<file path="src/rtl/instr_mem_loader_if.sv">
// Byte-stream input and instruction-memory write port of the program loader.
// master = loader side, slave = byte source / memory side.
interface instr_mem_loader_if #(
  parameter int DATA_WIDTH = 32
) ();
  logic [7:0]            byte_in;
  logic                  byte_valid;
  logic                  byte_ready;
  logic                  wr_en;
  logic [31:0]           wr_addr;
  logic [DATA_WIDTH-1:0] wr_data;

  modport master (
    input  byte_in, byte_valid,
    output byte_ready, wr_en, wr_addr, wr_data
  );

  modport slave (
    output byte_in, byte_valid,
    input  byte_ready, wr_en, wr_addr, wr_data
  );
endinterface

</file>
<file path="src/rtl/instr_mem_loader.sv">
// Instruction memory loader: 16-bit length header, then MSB-first 32-bit words written at BASE_ADDR+n.
// Optional trailing XOR checksum byte when LOADER_CHECKSUM_EN is defined.
module instr_mem_loader #(
  parameter int          DATA_WIDTH = 32,
  parameter int          ADDR_WIDTH = 10,
  parameter logic [31:0] BASE_ADDR  = 32'h06F0
) (
  input  logic                  clk,
  input  logic                  rst,
  input  logic                  start,
  instr_mem_loader_if.master    bus,
  output logic [ADDR_WIDTH:0]   word_cnt,
  output logic                  cpu_hold,
  output logic                  done,
  output logic                  error
);

  typedef enum logic [2:0] {
    IDLE,
    HDR_HI,
    HDR_LO,
    LOAD,
    WRITE,
    DONE,
    ERR
`ifdef LOADER_CHECKSUM_EN
    , CHK
`endif
  } state_t;

  // After the last word (or an empty image) the load ends here.
`ifdef LOADER_CHECKSUM_EN
  localparam state_t END_STATE = CHK;
`else
  localparam state_t END_STATE = DONE;
`endif

  localparam logic [16:0] LEN_MAX = 17'(2 ** ADDR_WIDTH);

  state_t                state_reg, state_next;
  logic [15:0]           len_reg, len_next;
  logic [1:0]            idx_reg, idx_next;
  logic [DATA_WIDTH-1:0] asm_reg, asm_next;
  logic [ADDR_WIDTH:0]   cnt_reg, cnt_next;
  logic [31:0]           wr_addr_reg, wr_addr_next;
  logic [DATA_WIDTH-1:0] wr_data_reg, wr_data_next;
`ifdef LOADER_CHECKSUM_EN
  logic [7:0]            csum_reg, csum_next;
`endif

  logic byte_ready_c;
  logic xfer;

  always_comb begin
    byte_ready_c = 1'b0;
    case (state_reg)
      HDR_HI, HDR_LO, LOAD: byte_ready_c = 1'b1;
`ifdef LOADER_CHECKSUM_EN
      CHK:                  byte_ready_c = 1'b1;
`endif
      default:              byte_ready_c = 1'b0;
    endcase
  end

  assign xfer = bus.byte_valid && byte_ready_c;

  always_ff @(posedge clk) begin
    if (!rst) begin
      state_reg   <= IDLE;
      len_reg     <= '0;
      idx_reg     <= '0;
      asm_reg     <= '0;
      cnt_reg     <= '0;
      wr_addr_reg <= '0;
      wr_data_reg <= '0;
`ifdef LOADER_CHECKSUM_EN
      csum_reg    <= '0;
`endif
    end else begin
      state_reg   <= state_next;
      len_reg     <= len_next;
      idx_reg     <= idx_next;
      asm_reg     <= asm_next;
      cnt_reg     <= cnt_next;
      wr_addr_reg <= wr_addr_next;
      wr_data_reg <= wr_data_next;
`ifdef LOADER_CHECKSUM_EN
      csum_reg    <= csum_next;
`endif
    end
  end

  always_comb begin
    state_next   = state_reg;
    len_next     = len_reg;
    idx_next     = idx_reg;
    asm_next     = asm_reg;
    cnt_next     = cnt_reg;
    wr_addr_next = wr_addr_reg;
    wr_data_next = wr_data_reg;
`ifdef LOADER_CHECKSUM_EN
    csum_next    = csum_reg;
`endif

    case (state_reg)
      IDLE, DONE, ERR: begin
        if (start) begin
          state_next = HDR_HI;
          cnt_next   = '0;
          idx_next   = '0;
`ifdef LOADER_CHECKSUM_EN
          csum_next  = '0;
`endif
        end
      end

      HDR_HI: begin
        if (xfer) begin
          len_next[15:8] = bus.byte_in;
          state_next     = HDR_LO;
        end
      end

      HDR_LO: begin
        if (xfer) begin
          len_next[7:0] = bus.byte_in;
          idx_next      = '0;
          if (len_next == 16'd0)
            state_next = END_STATE;
          else if ({1'b0, len_next} > LEN_MAX)
            state_next = ERR;
          else
            state_next = LOAD;
        end
      end

      LOAD: begin
        if (xfer) begin
          asm_next = {asm_reg[DATA_WIDTH-9:0], bus.byte_in};
`ifdef LOADER_CHECKSUM_EN
          csum_next = csum_reg ^ bus.byte_in;
`endif
          if (idx_reg == 2'd3) begin
            // Capture the write port now so it is valid for the whole WRITE cycle.
            idx_next     = '0;
            wr_addr_next = BASE_ADDR + 32'(cnt_reg);
            wr_data_next = asm_next;
            state_next   = WRITE;
          end else begin
            idx_next = idx_reg + 2'd1;
          end
        end
      end

      WRITE: begin
        cnt_next = cnt_reg + 1'b1;
        if (32'(cnt_next) == 32'(len_reg))
          state_next = END_STATE;
        else
          state_next = LOAD;
      end

`ifdef LOADER_CHECKSUM_EN
      CHK: begin
        if (xfer)
          state_next = (bus.byte_in == csum_reg) ? DONE : ERR;
      end
`endif

      default: state_next = IDLE;
    endcase
  end

  assign bus.byte_ready = byte_ready_c;
  assign bus.wr_en      = (state_reg == WRITE);
  assign bus.wr_addr    = wr_addr_reg;
  assign bus.wr_data    = wr_data_reg;
  assign word_cnt       = cnt_reg;
  assign done           = (state_reg == DONE);
  assign error          = (state_reg == ERR);
  // The CPU runs only when no load is in progress and the last one did not fail.
  assign cpu_hold       = !((state_reg == IDLE) || (state_reg == DONE));

endmodule

</file>
<file path="src/flat_wrapper.sv">
// flat-port wrapper written by rule: the top's interface ports become plain ports
module instr_mem_loader_flat 
#(
  parameter int          DATA_WIDTH = 32,
  parameter int          ADDR_WIDTH = 10,
  parameter logic [31:0] BASE_ADDR  = 32'h06F0
)
  (clk, rst, start, word_cnt, cpu_hold, done, error, bus_byte_in, bus_byte_valid, bus_byte_ready, bus_wr_en, bus_wr_addr, bus_wr_data);
  instr_mem_loader_if #(.DATA_WIDTH(DATA_WIDTH)) bus_i ();
  input  logic clk;
  input  logic rst;
  input  logic start;
  output logic [ADDR_WIDTH:0] word_cnt;
  output logic cpu_hold;
  output logic done;
  output logic error;
  input wire logic [$bits(bus_i.byte_in)-1:0] bus_byte_in;
  input wire logic [$bits(bus_i.byte_valid)-1:0] bus_byte_valid;
  output wire logic [$bits(bus_i.byte_ready)-1:0] bus_byte_ready;
  output wire logic [$bits(bus_i.wr_en)-1:0] bus_wr_en;
  output wire logic [$bits(bus_i.wr_addr)-1:0] bus_wr_addr;
  output wire logic [$bits(bus_i.wr_data)-1:0] bus_wr_data;
  assign bus_i.byte_in = bus_byte_in;
  assign bus_i.byte_valid = bus_byte_valid;
  assign bus_byte_ready = bus_i.byte_ready;
  assign bus_wr_en = bus_i.wr_en;
  assign bus_wr_addr = bus_i.wr_addr;
  assign bus_wr_data = bus_i.wr_data;
  instr_mem_loader #(.DATA_WIDTH(DATA_WIDTH), .ADDR_WIDTH(ADDR_WIDTH), .BASE_ADDR(BASE_ADDR)) u_core (.clk(clk), .rst(rst), .start(start), .bus(bus_i), .word_cnt(word_cnt), .cpu_hold(cpu_hold), .done(done), .error(error));
endmodule
</file>
<file path="config.mk">
export PLATFORM = ihp-sg13g2
export DESIGN_NAME = instr_mem_loader_flat
export DESIGN_NICKNAME = d
export VERILOG_FILES = /design/src/rtl/instr_mem_loader_if.sv /design/src/rtl/instr_mem_loader.sv /design/src/flat_wrapper.sv
export SDC_FILE = /design/constraint.sdc
export NUM_CORES = 1
export LEC_CHECK = 0
export BUFFER_PORTS_ARGS = -buffer_cell sg13g2_buf_2
export CAP_MARGIN = 30
export CORE_MARGIN = 22
export CORE_UTILIZATION = 30
export DETAILED_ROUTE_END_ITERATION = 16
export HOLD_SLACK_MARGIN = 0.06
export PLACE_DENSITY = 0.46
export SLEW_MARGIN = 25
export SYNTH_ARGS = -nofsm -noshare
export SYNTH_HDL_FRONTEND = slang
export SYNTH_SLANG_ARGS = --single-unit
</file>
<file path="constraint.sdc">
create_clock -name clk -period 3.25 [get_ports clk]
set_clock_uncertainty 0.05 [all_clocks]
set_input_delay 0.1625 -clock clk [delete_from_list [all_inputs] [get_ports clk]]
set_output_delay 0.1625 -clock clk [all_outputs]
set_load 0.005 [all_outputs]
</file>
==> results of run 1 <==
## cell families (layout without fill, tap and decap cells)
group	after synthesis	in the layout	share of synthesized area (%)
simple gates	258	258	23.18
flops	100	100	52.30
mux	10	10	1.937
buf+inv	80	167	7.476
xor+xnor	16	16	2.479
compound gates	124	124	12.47
other cells	2	120	0.1550
## area by class of cell
cell class                      instances  area, sq um  area share [%]
Sequential cell                       100         4899           42.48
Tie cell                              120        870.9           7.552
Clock buffer                           17        749.3           6.498
Clock inverter                         12        65.32          0.5664
Multi-Input combinational cell        408         3754           32.55
Inverter                               11        61.69          0.5349
Timing Repair Buffer                  127         1132           9.818
## worst register-to-register path: cells and delay by family, from the launching register on
kind	cells	stage delay (ns)
compound gates	1	0.18
xor+xnor	1	0.16
flops	1	0.27
simple gates	4	0.90
## placed cells by master (no fill, tap or decap), drive strengths merged
cell type | netlist | final
or3 | 2 | 2
mux2 | 10 | 10
and4 | 2 | 2
a21oi | 91 | 91
nand2b | 37 | 37
nand4 | 5 | 5
buf | 69 | 135
and3 | 4 | 4
nand3 | 4 | 4
dlygate4sd3 | 0 | 9
nand3b | 6 | 6
tielo | 1 | 20
a22oi | 5 | 5
nor2 | 28 | 28
a221oi | 5 | 5
and2 | 22 | 22
nand2 | 119 | 119
nor4 | 5 | 5
inv | 11 | 23
nor3 | 9 | 9
tiehi | 1 | 100
nor2b | 10 | 10
a21o | 2 | 2
o21ai | 21 | 21
xor2 | 7 | 7
dfrbpq | 100 | 100
or4 | 2 | 2
xnor2 | 9 | 9
or2 | 3 | 3
## through the flow
stage | utilization (%) | instance area [sq um] | std cells | hold WS, ns | worst slack, ns
after floorplan | - | 10220 | 708 | 0.2146 | 1.825
after global placement | 34.51 | 10570 | 757 | 0.2363 | 1.536
after detailed placement | 34.51 | 10570 | 757 | 0.2424 | 1.523
after CTS | 37.65 | 11530 | 795 | 0.1408 | 1.513
after global routing | 37.65 | 11530 | 795 | 0.1644 | 1.353
final | 37.65 | 11530 | 795 | 0.1552 | 1.543
## synthesized netlist by cell type
master,number,area (sq um)
nand2_1,119,863.7
dfrbpq_1,100,4899
a21oi_1,91,825.6
buf_1,45,326.6
nand2b_1,37,335.7
nor2_1,28,203.2
and2_1,22,199.6
o21ai_1,21,190.5
buf_2,15,136.1
inv_1,10,54.43
mux2_1,10,181.4
nor2b_1,9,81.65
nor3_1,9,81.65
xnor2_1,9,130.6
xor2_1,7,101.6
nand3b_1,6,76.20
a221oi_1,5,72.58
a22oi_1,5,54.24
buf_8,5,117.9
nand4_1,5,54.43
and3_1,4,50.80
buf_4,4,58.06
nand3_1,4,36.29
nor4_1,4,43.55
or2_1,3,27.22
a21o_1,2,25.40
and4_1,2,29.03
or3_1,2,25.40
or4_1,2,29.03
inv_2,1,7.258
nor2b_2,1,12.70
nor4_2,1,21.77
tiehi,1,7.258
tielo,1,7.258
## what timing repair did
item                      4_1_cts  5_1_grt
hold buffers                    9        0
hold endpoints to repair       26        0
resized for setup               0        0
## power breakdown
group / switching, mW / internal [mW] / total [mW]
Clock: 0.382 / 0.748 / 1.13
Combinational: 0.204 / 0.166 / 0.370
Sequential: 0.0272 / 1.73 / 1.75
## final timing paths
| kind | start | end | slack, ns | cells after the start |
|---|---|---|---|---|
| worst min-delay path | start | u_core.idx_reg[0]$_SDFFE_PN0P_ | 0.16 | 4 |
| worst min register to register | u_core.bus.wr_data[21]$_SDFFE_PN0P_ | u_core.bus.wr_data[21]$_SDFFE_PN0P_ | 0.24 | 2 |
| worst max register to register | u_core.word_cnt[3]$_SDFFE_PN0P_ | u_core.state_reg[2]$_SDFFE_PN0P_ | 1.54 | 6 |
| worst max-delay path | u_core.word_cnt[3]$_SDFFE_PN0P_ | u_core.state_reg[2]$_SDFFE_PN0P_ | 1.54 | 6 |
## per-layer routing
| metal | part of all wire (%) | wire length, microns |
|---|---|---|
| Metal2 | 57 | 10850 |
| Metal3 | 43 | 8269 |
| Metal4 | 0.21 | 41 |
| Metal5 | 0 | 0 |
==> flow_summary_export.csv, run 1 <==
group,metric,value,unit
timing,slew_headroom,82.24,%
logic_synthesis,syn_area,9368,sq um
timing,worst_pin_slew,0.4453,ns
timing,fmax,585.7,MHz
cells_and_area,final_layout_size_suffix_gt1_share,11.45,%
global_routing,grt_pass1_wl,29710,microns
setup_path,critPathRequiredTime,3.35,ns
power,powerDensity,282.4,nW/um^2
logic_synthesis,synthDistinctLibCells,34,
clock_network,root_buffer,"buf_8",
setup_path,critPathKind,"reg2reg",
setup_path,cp_data_arrival_time,1.80,ns
power,finalPower,3.257,mW
placed_design,place.port_buffers,71,
global_routing,grt_use_total,5.393,%
global_routing,overflow,0,
detailed_routing,drt_iter0_drc,174,
cells_and_area,largest_register_ffs,32,
floorplanning,die_area,48710,sq um
setup_path,critical_path.most_common_cell,"nand4_1",
detailed_routing,viasPerCell,5.189,
setup_path,slowest_stage,"and4_1",
detailed_routing,detail_route.wl_per_cell,24.10,microns
power,p_leak,1235,nW
clock_network,cts_tree,"built",
global_routing,metal4_usage,0,%
floorplanning,fp.dieH,220.7,microns
logic_synthesis,synth-seq-area-share,52.30,%
floorplanning,taps,0,
cells_and_area,nFillCells,2009,
global_routing,gr-max-usage-layer,"Metal2",
power,irDropWorstVdd,5.845,mV
cells_and_area,nets,797,
setup_path,crit_path_end_kind,"flip-flop",
timing,period_minus_slack,1.707,ns
detailed_routing,vias,4125,
cells_and_area,antenna_cells,0,
setup_path,start_kind,"flip-flop",
timing,drv_slew,0,
clock_network,numClockSinks,100,
floorplanning,io_pins,92,
logic_synthesis,synth_area_per_cell,15.88,sq um
clock_network,cts_setup_buffers,0,
run_status,violations,"fanout limit",
clock_network,numCtsBuffers,17,
clock_network,htree_levels,4,
placed_design,place.gp.congestion,0.4984,
clock_network,clkTransAtPathRegs,0.03,ns
worst_hold_path,min_path_type,"in2reg",
global_routing,grt_start_max_net_pins,17,
floorplanning,placementRows,46,
run,maxCapViolations,0,
floorplanning,start_util,30.58,%
detailed_routing,drc,0,
run_status,status,"complete, but fails checks",
logic_synthesis,yosysWarnings,1,
logic_synthesis,synth_cells,590,
timing,hold_viol_final,0,
timing,setup_viol,0,
cells_and_area,area_delta_synth_final,23.11,%
setup_path,cpPeakStageDelay,0.30,ns
floorplanning,die-width,220.7,microns
setup_path,crit_chain,"and4_1 -> nand4_1 -> xnor2_1 -> nor4_2 -> nand4_1 -> a221oi_1",
setup_path,critPathBufInv,0,
detailed_routing,wl,19160,microns
setup_path,critPathTopFamily,"simple AND/OR/NAND/NOR gates",
global_routing,use_metal2,13.51,%
timing,drv_fanout,1,
detailed_routing,dr.pass1.iters,4,
timing,rsz0062_at_grt,"false",
clock_network,clock_latency,0.30,ns
floorplanning,coreArea,30630,sq um
detailed_routing,postRouteAntennaNets,0,
timing,fin_setup_tns,0,ns
placed_design,dpl.hpwl,15240,microns
logic_synthesis,yosys_register_bits,100,
global_routing,antenna_found_initial,0,
global_routing,grt_pass1_vias,4394,
setup_path,worst-path-max-fanout,8,
global_routing,metal3_usage,8.612,%
clock_network,cts_buffer_depth,2,
timing,post-route-period-util,52.54,%
No activity file was read; power rests on OpenSTA's default activity.
==> run 2, diff against run 1 <==
clock period = 1.7 ns   (was 3.25 ns; I/O delays follow)
==> flow_summary_export.csv, run 2 (synthesized netlist as in run 1, its figures left out) <==
group,metric,value,unit
setup_path,reg2reg_to,"u_core.state_reg[2]$_SDFFE_PN0P_",
global_routing,grt_pass1_wl,30840,microns
clock_network,numClockSinks,100,
cells_and_area,multi_input_area,3754,sq um
clock_network,clkTransAtPathRegs,0.03,ns
timing,period_minus_slack,1.520,ns
floorplanning,start_util,30.58,%
clock_network,post_cts_resized,0,
cells_and_area,nets,810,
run_status,violations,"fanout limit",
timing,setup_ws,0.1798,ns
floorplanning,taps,0,
global_routing,overflow,0,
timing,hold_viol_final,0,
cells_and_area,area_delta_synth_final,24.46,%
setup_path,start_kind,"flip-flop",
cells_and_area,final_common_cell,"nand2_1",
global_routing,antenna_found_initial,0,
setup_path,crit_path_end_kind,"flip-flop",
placed_design,dpl_cell_area,10700,sq um
placed_design,dpl.hpwl,15280,microns
global_routing,grt_pass1_vias,4582,
cells_and_area,antenna_cells,0,
setup_path,critPathRequiredTime,1.81,ns
floorplanning,fp.dieH,220.7,microns
timing,slew_headroom,84.02,%
setup_path,slowest_stage,"and4_1",
placed_design,place_ws,0.1913,ns
timing,drv_slew,0,
placed_design,dp.cells,770,
setup_path,r2r-start,"u_core.word_cnt[0]$_SDFFE_PN0P_",
clock_network,root_buffer,"buf_8",
cells_and_area,finalInstanceArea,11660,sq um
timing,rsz0062_at_grt,"false",
timing,worst_pin_slew,0.4006,ns
detailed_routing,vias,4253,
floorplanning,die-width,220.7,microns
detailed_routing,dr.pass1.iters,4,
cells_and_area,final_cells,808,
timing,fin_setup_tns,0,ns
placed_design,place.gp.congestion,0.4944,
detailed_routing,detail_route.wl_per_cell,24.01,microns
setup_path,worst-path-max-fanout,7,
cells_and_area,layout_common_cells,"nand2_1 (119), dfrbpq_1 (100), tiehi (100), a21oi_1 (91), buf_2 (76)",
clock_network,cts_tree,"built",
power,irDropWorstVdd,19.88,mV
floorplanning,die_area,48710,sq um
power,p_leak,1227,nW
setup_path,cp_data_arrival_time,1.63,ns
detailed_routing,drc,0,
setup_path,setup.worst_path.start,"u_core.word_cnt[0]$_SDFFE_PN0P_",
floorplanning,placementRows,46,
setup_path,ff2ff_path_depth,6,
setup_path,crit_chain,"and4_1 -> nand4_1 -> xnor2_1 -> nor4_2 -> nand4_1 -> a221oi_1",
cells_and_area,nFillCells,2020,
setup_path,critPathKind,"reg2reg",
cells_and_area,largest_register_ffs,32,
setup_path,critical_path.most_common_cell,"nand4_1",
timing,drv_fanout,1,
global_routing,grt_use_total,5.561,%
floorplanning,io_pins,92,
placed_design,place.port_buffers,71,
timing,post-route-period-util,89.42,%
clock_network,cts_buffer_depth,2,
floorplanning,coreArea,30630,sq um
clock_network,htree_levels,4,
cells_and_area,seq_area,4899,sq um
timing,setup_viol,0,
clock_network,clock_latency,0.30,ns
clock_network,numCtsBuffers,17,
setup_path,r2r_slack,0.18,ns
global_routing,grt_start_max_net_pins,17,
timing,fmax,657.8,MHz
setup_path,cp-endpoint,"u_core.state_reg[2]$_SDFFE_PN0P_",
worst_hold_path,min_path_type,"in2reg",
setup_path,cpPeakStageDelay,0.25,ns
detailed_routing,wl,19400,microns
detailed_routing,drt_iter0_drc,155,
power,powerDensity,536.4,nW/um^2
detailed_routing,viasPerCell,5.264,
run_status,status,"complete, but fails checks",
cells_and_area,final_layout_size_suffix_gt1_share,12.13,%
detailed_routing,postRouteAntennaNets,0,
run,maxCapViolations,0,
run 2: changes by cell type in the layout (fill, tap and decap cells not counted):
cell,before,now
buf_8,1,2
buf_1,47,53
buf_2,71,76
buf_4,0,1
run 2: area by class of cell:
class	instances	share of cell area [%]
sequential	100	42.02
multi-input combinational	408	32.20
timing repair buffer	140	10.80
tie	120	7.470
clock buffer	17	6.427
clock inverter	12	0.5602
inverter	11	0.5291
run 2: timing repair:
item / CTS / global route
setup endpoints to repair: 0 / 0
endpoints found under the hold margin: 39 / 0
hold buffers: 9 / 0
setup buffers: 0 / 0
run 2: critical path: cells and delay by family, from the launching register on:
family	cells	cell delay, ns
AO/OA/AOI/OAI	1	0.14
flip-flops	1	0.20
XOR/XNOR	1	0.15
AND/OR/NAND/NOR	4	0.83
run 2: report_power, final:
group / internal, mW / switching (mW)
combinational: 0.330 / 0.409
sequential: 3.30 / 0.0457
clock: 1.43 / 0.736
total: 5.06 / 1.19
run 2: metal layers:
layer | wire (microns) | track usage (%) | vias to the layer above
Metal3 | 8308 | 8.774 | 48
Metal1 | - | - | 2326
Metal5 | 0 | 0 | -
Metal2 | 10870 | 14.06 | 1879
Metal4 | 219 | 0 | 0
run 2: through the flow:
| stage | power [mW] | utilization [%] | hold WS [ns] |
|---|---|---|---|
| global route | 6.517 | 38.06 | 0.1115 |
| floorplan | 3.920 | - | 0.1371 |
| CTS | 6.320 | 38.06 | 0.07481 |
| global placement | 4.096 | 34.92 | 0.2352 |
| finish | 6.254 | 38.06 | 0.09054 |
| detailed placement | 4.102 | 34.92 | 0.2403 |
run 2: worst min-delay path by stage:
stage,startpoint,endpoint,slack [ns],cells after the start
finish,start,u_core.idx_reg[0]$_SDFFE_PN0P_,0.09,4
global route,start,u_core.idx_reg[0]$_SDFFE_PN0P_,0.11,4
CTS,start,u_core.idx_reg[0]$_SDFFE_PN0P_,0.07,4
detailed placement,u_core.bus.wr_data[4]$_SDFFE_PN0P_,u_core.bus.wr_data[4]$_SDFFE_PN0P_,0.24,2
global placement,u_core.bus.wr_addr[8]$_SDFFE_PN0P_,u_core.bus.wr_addr[8]$_SDFFE_PN0P_,0.24,2
floorplan,bus_byte_in[0],u_core.len_reg[0]$_SDFFE_PN0P_,0.14,2
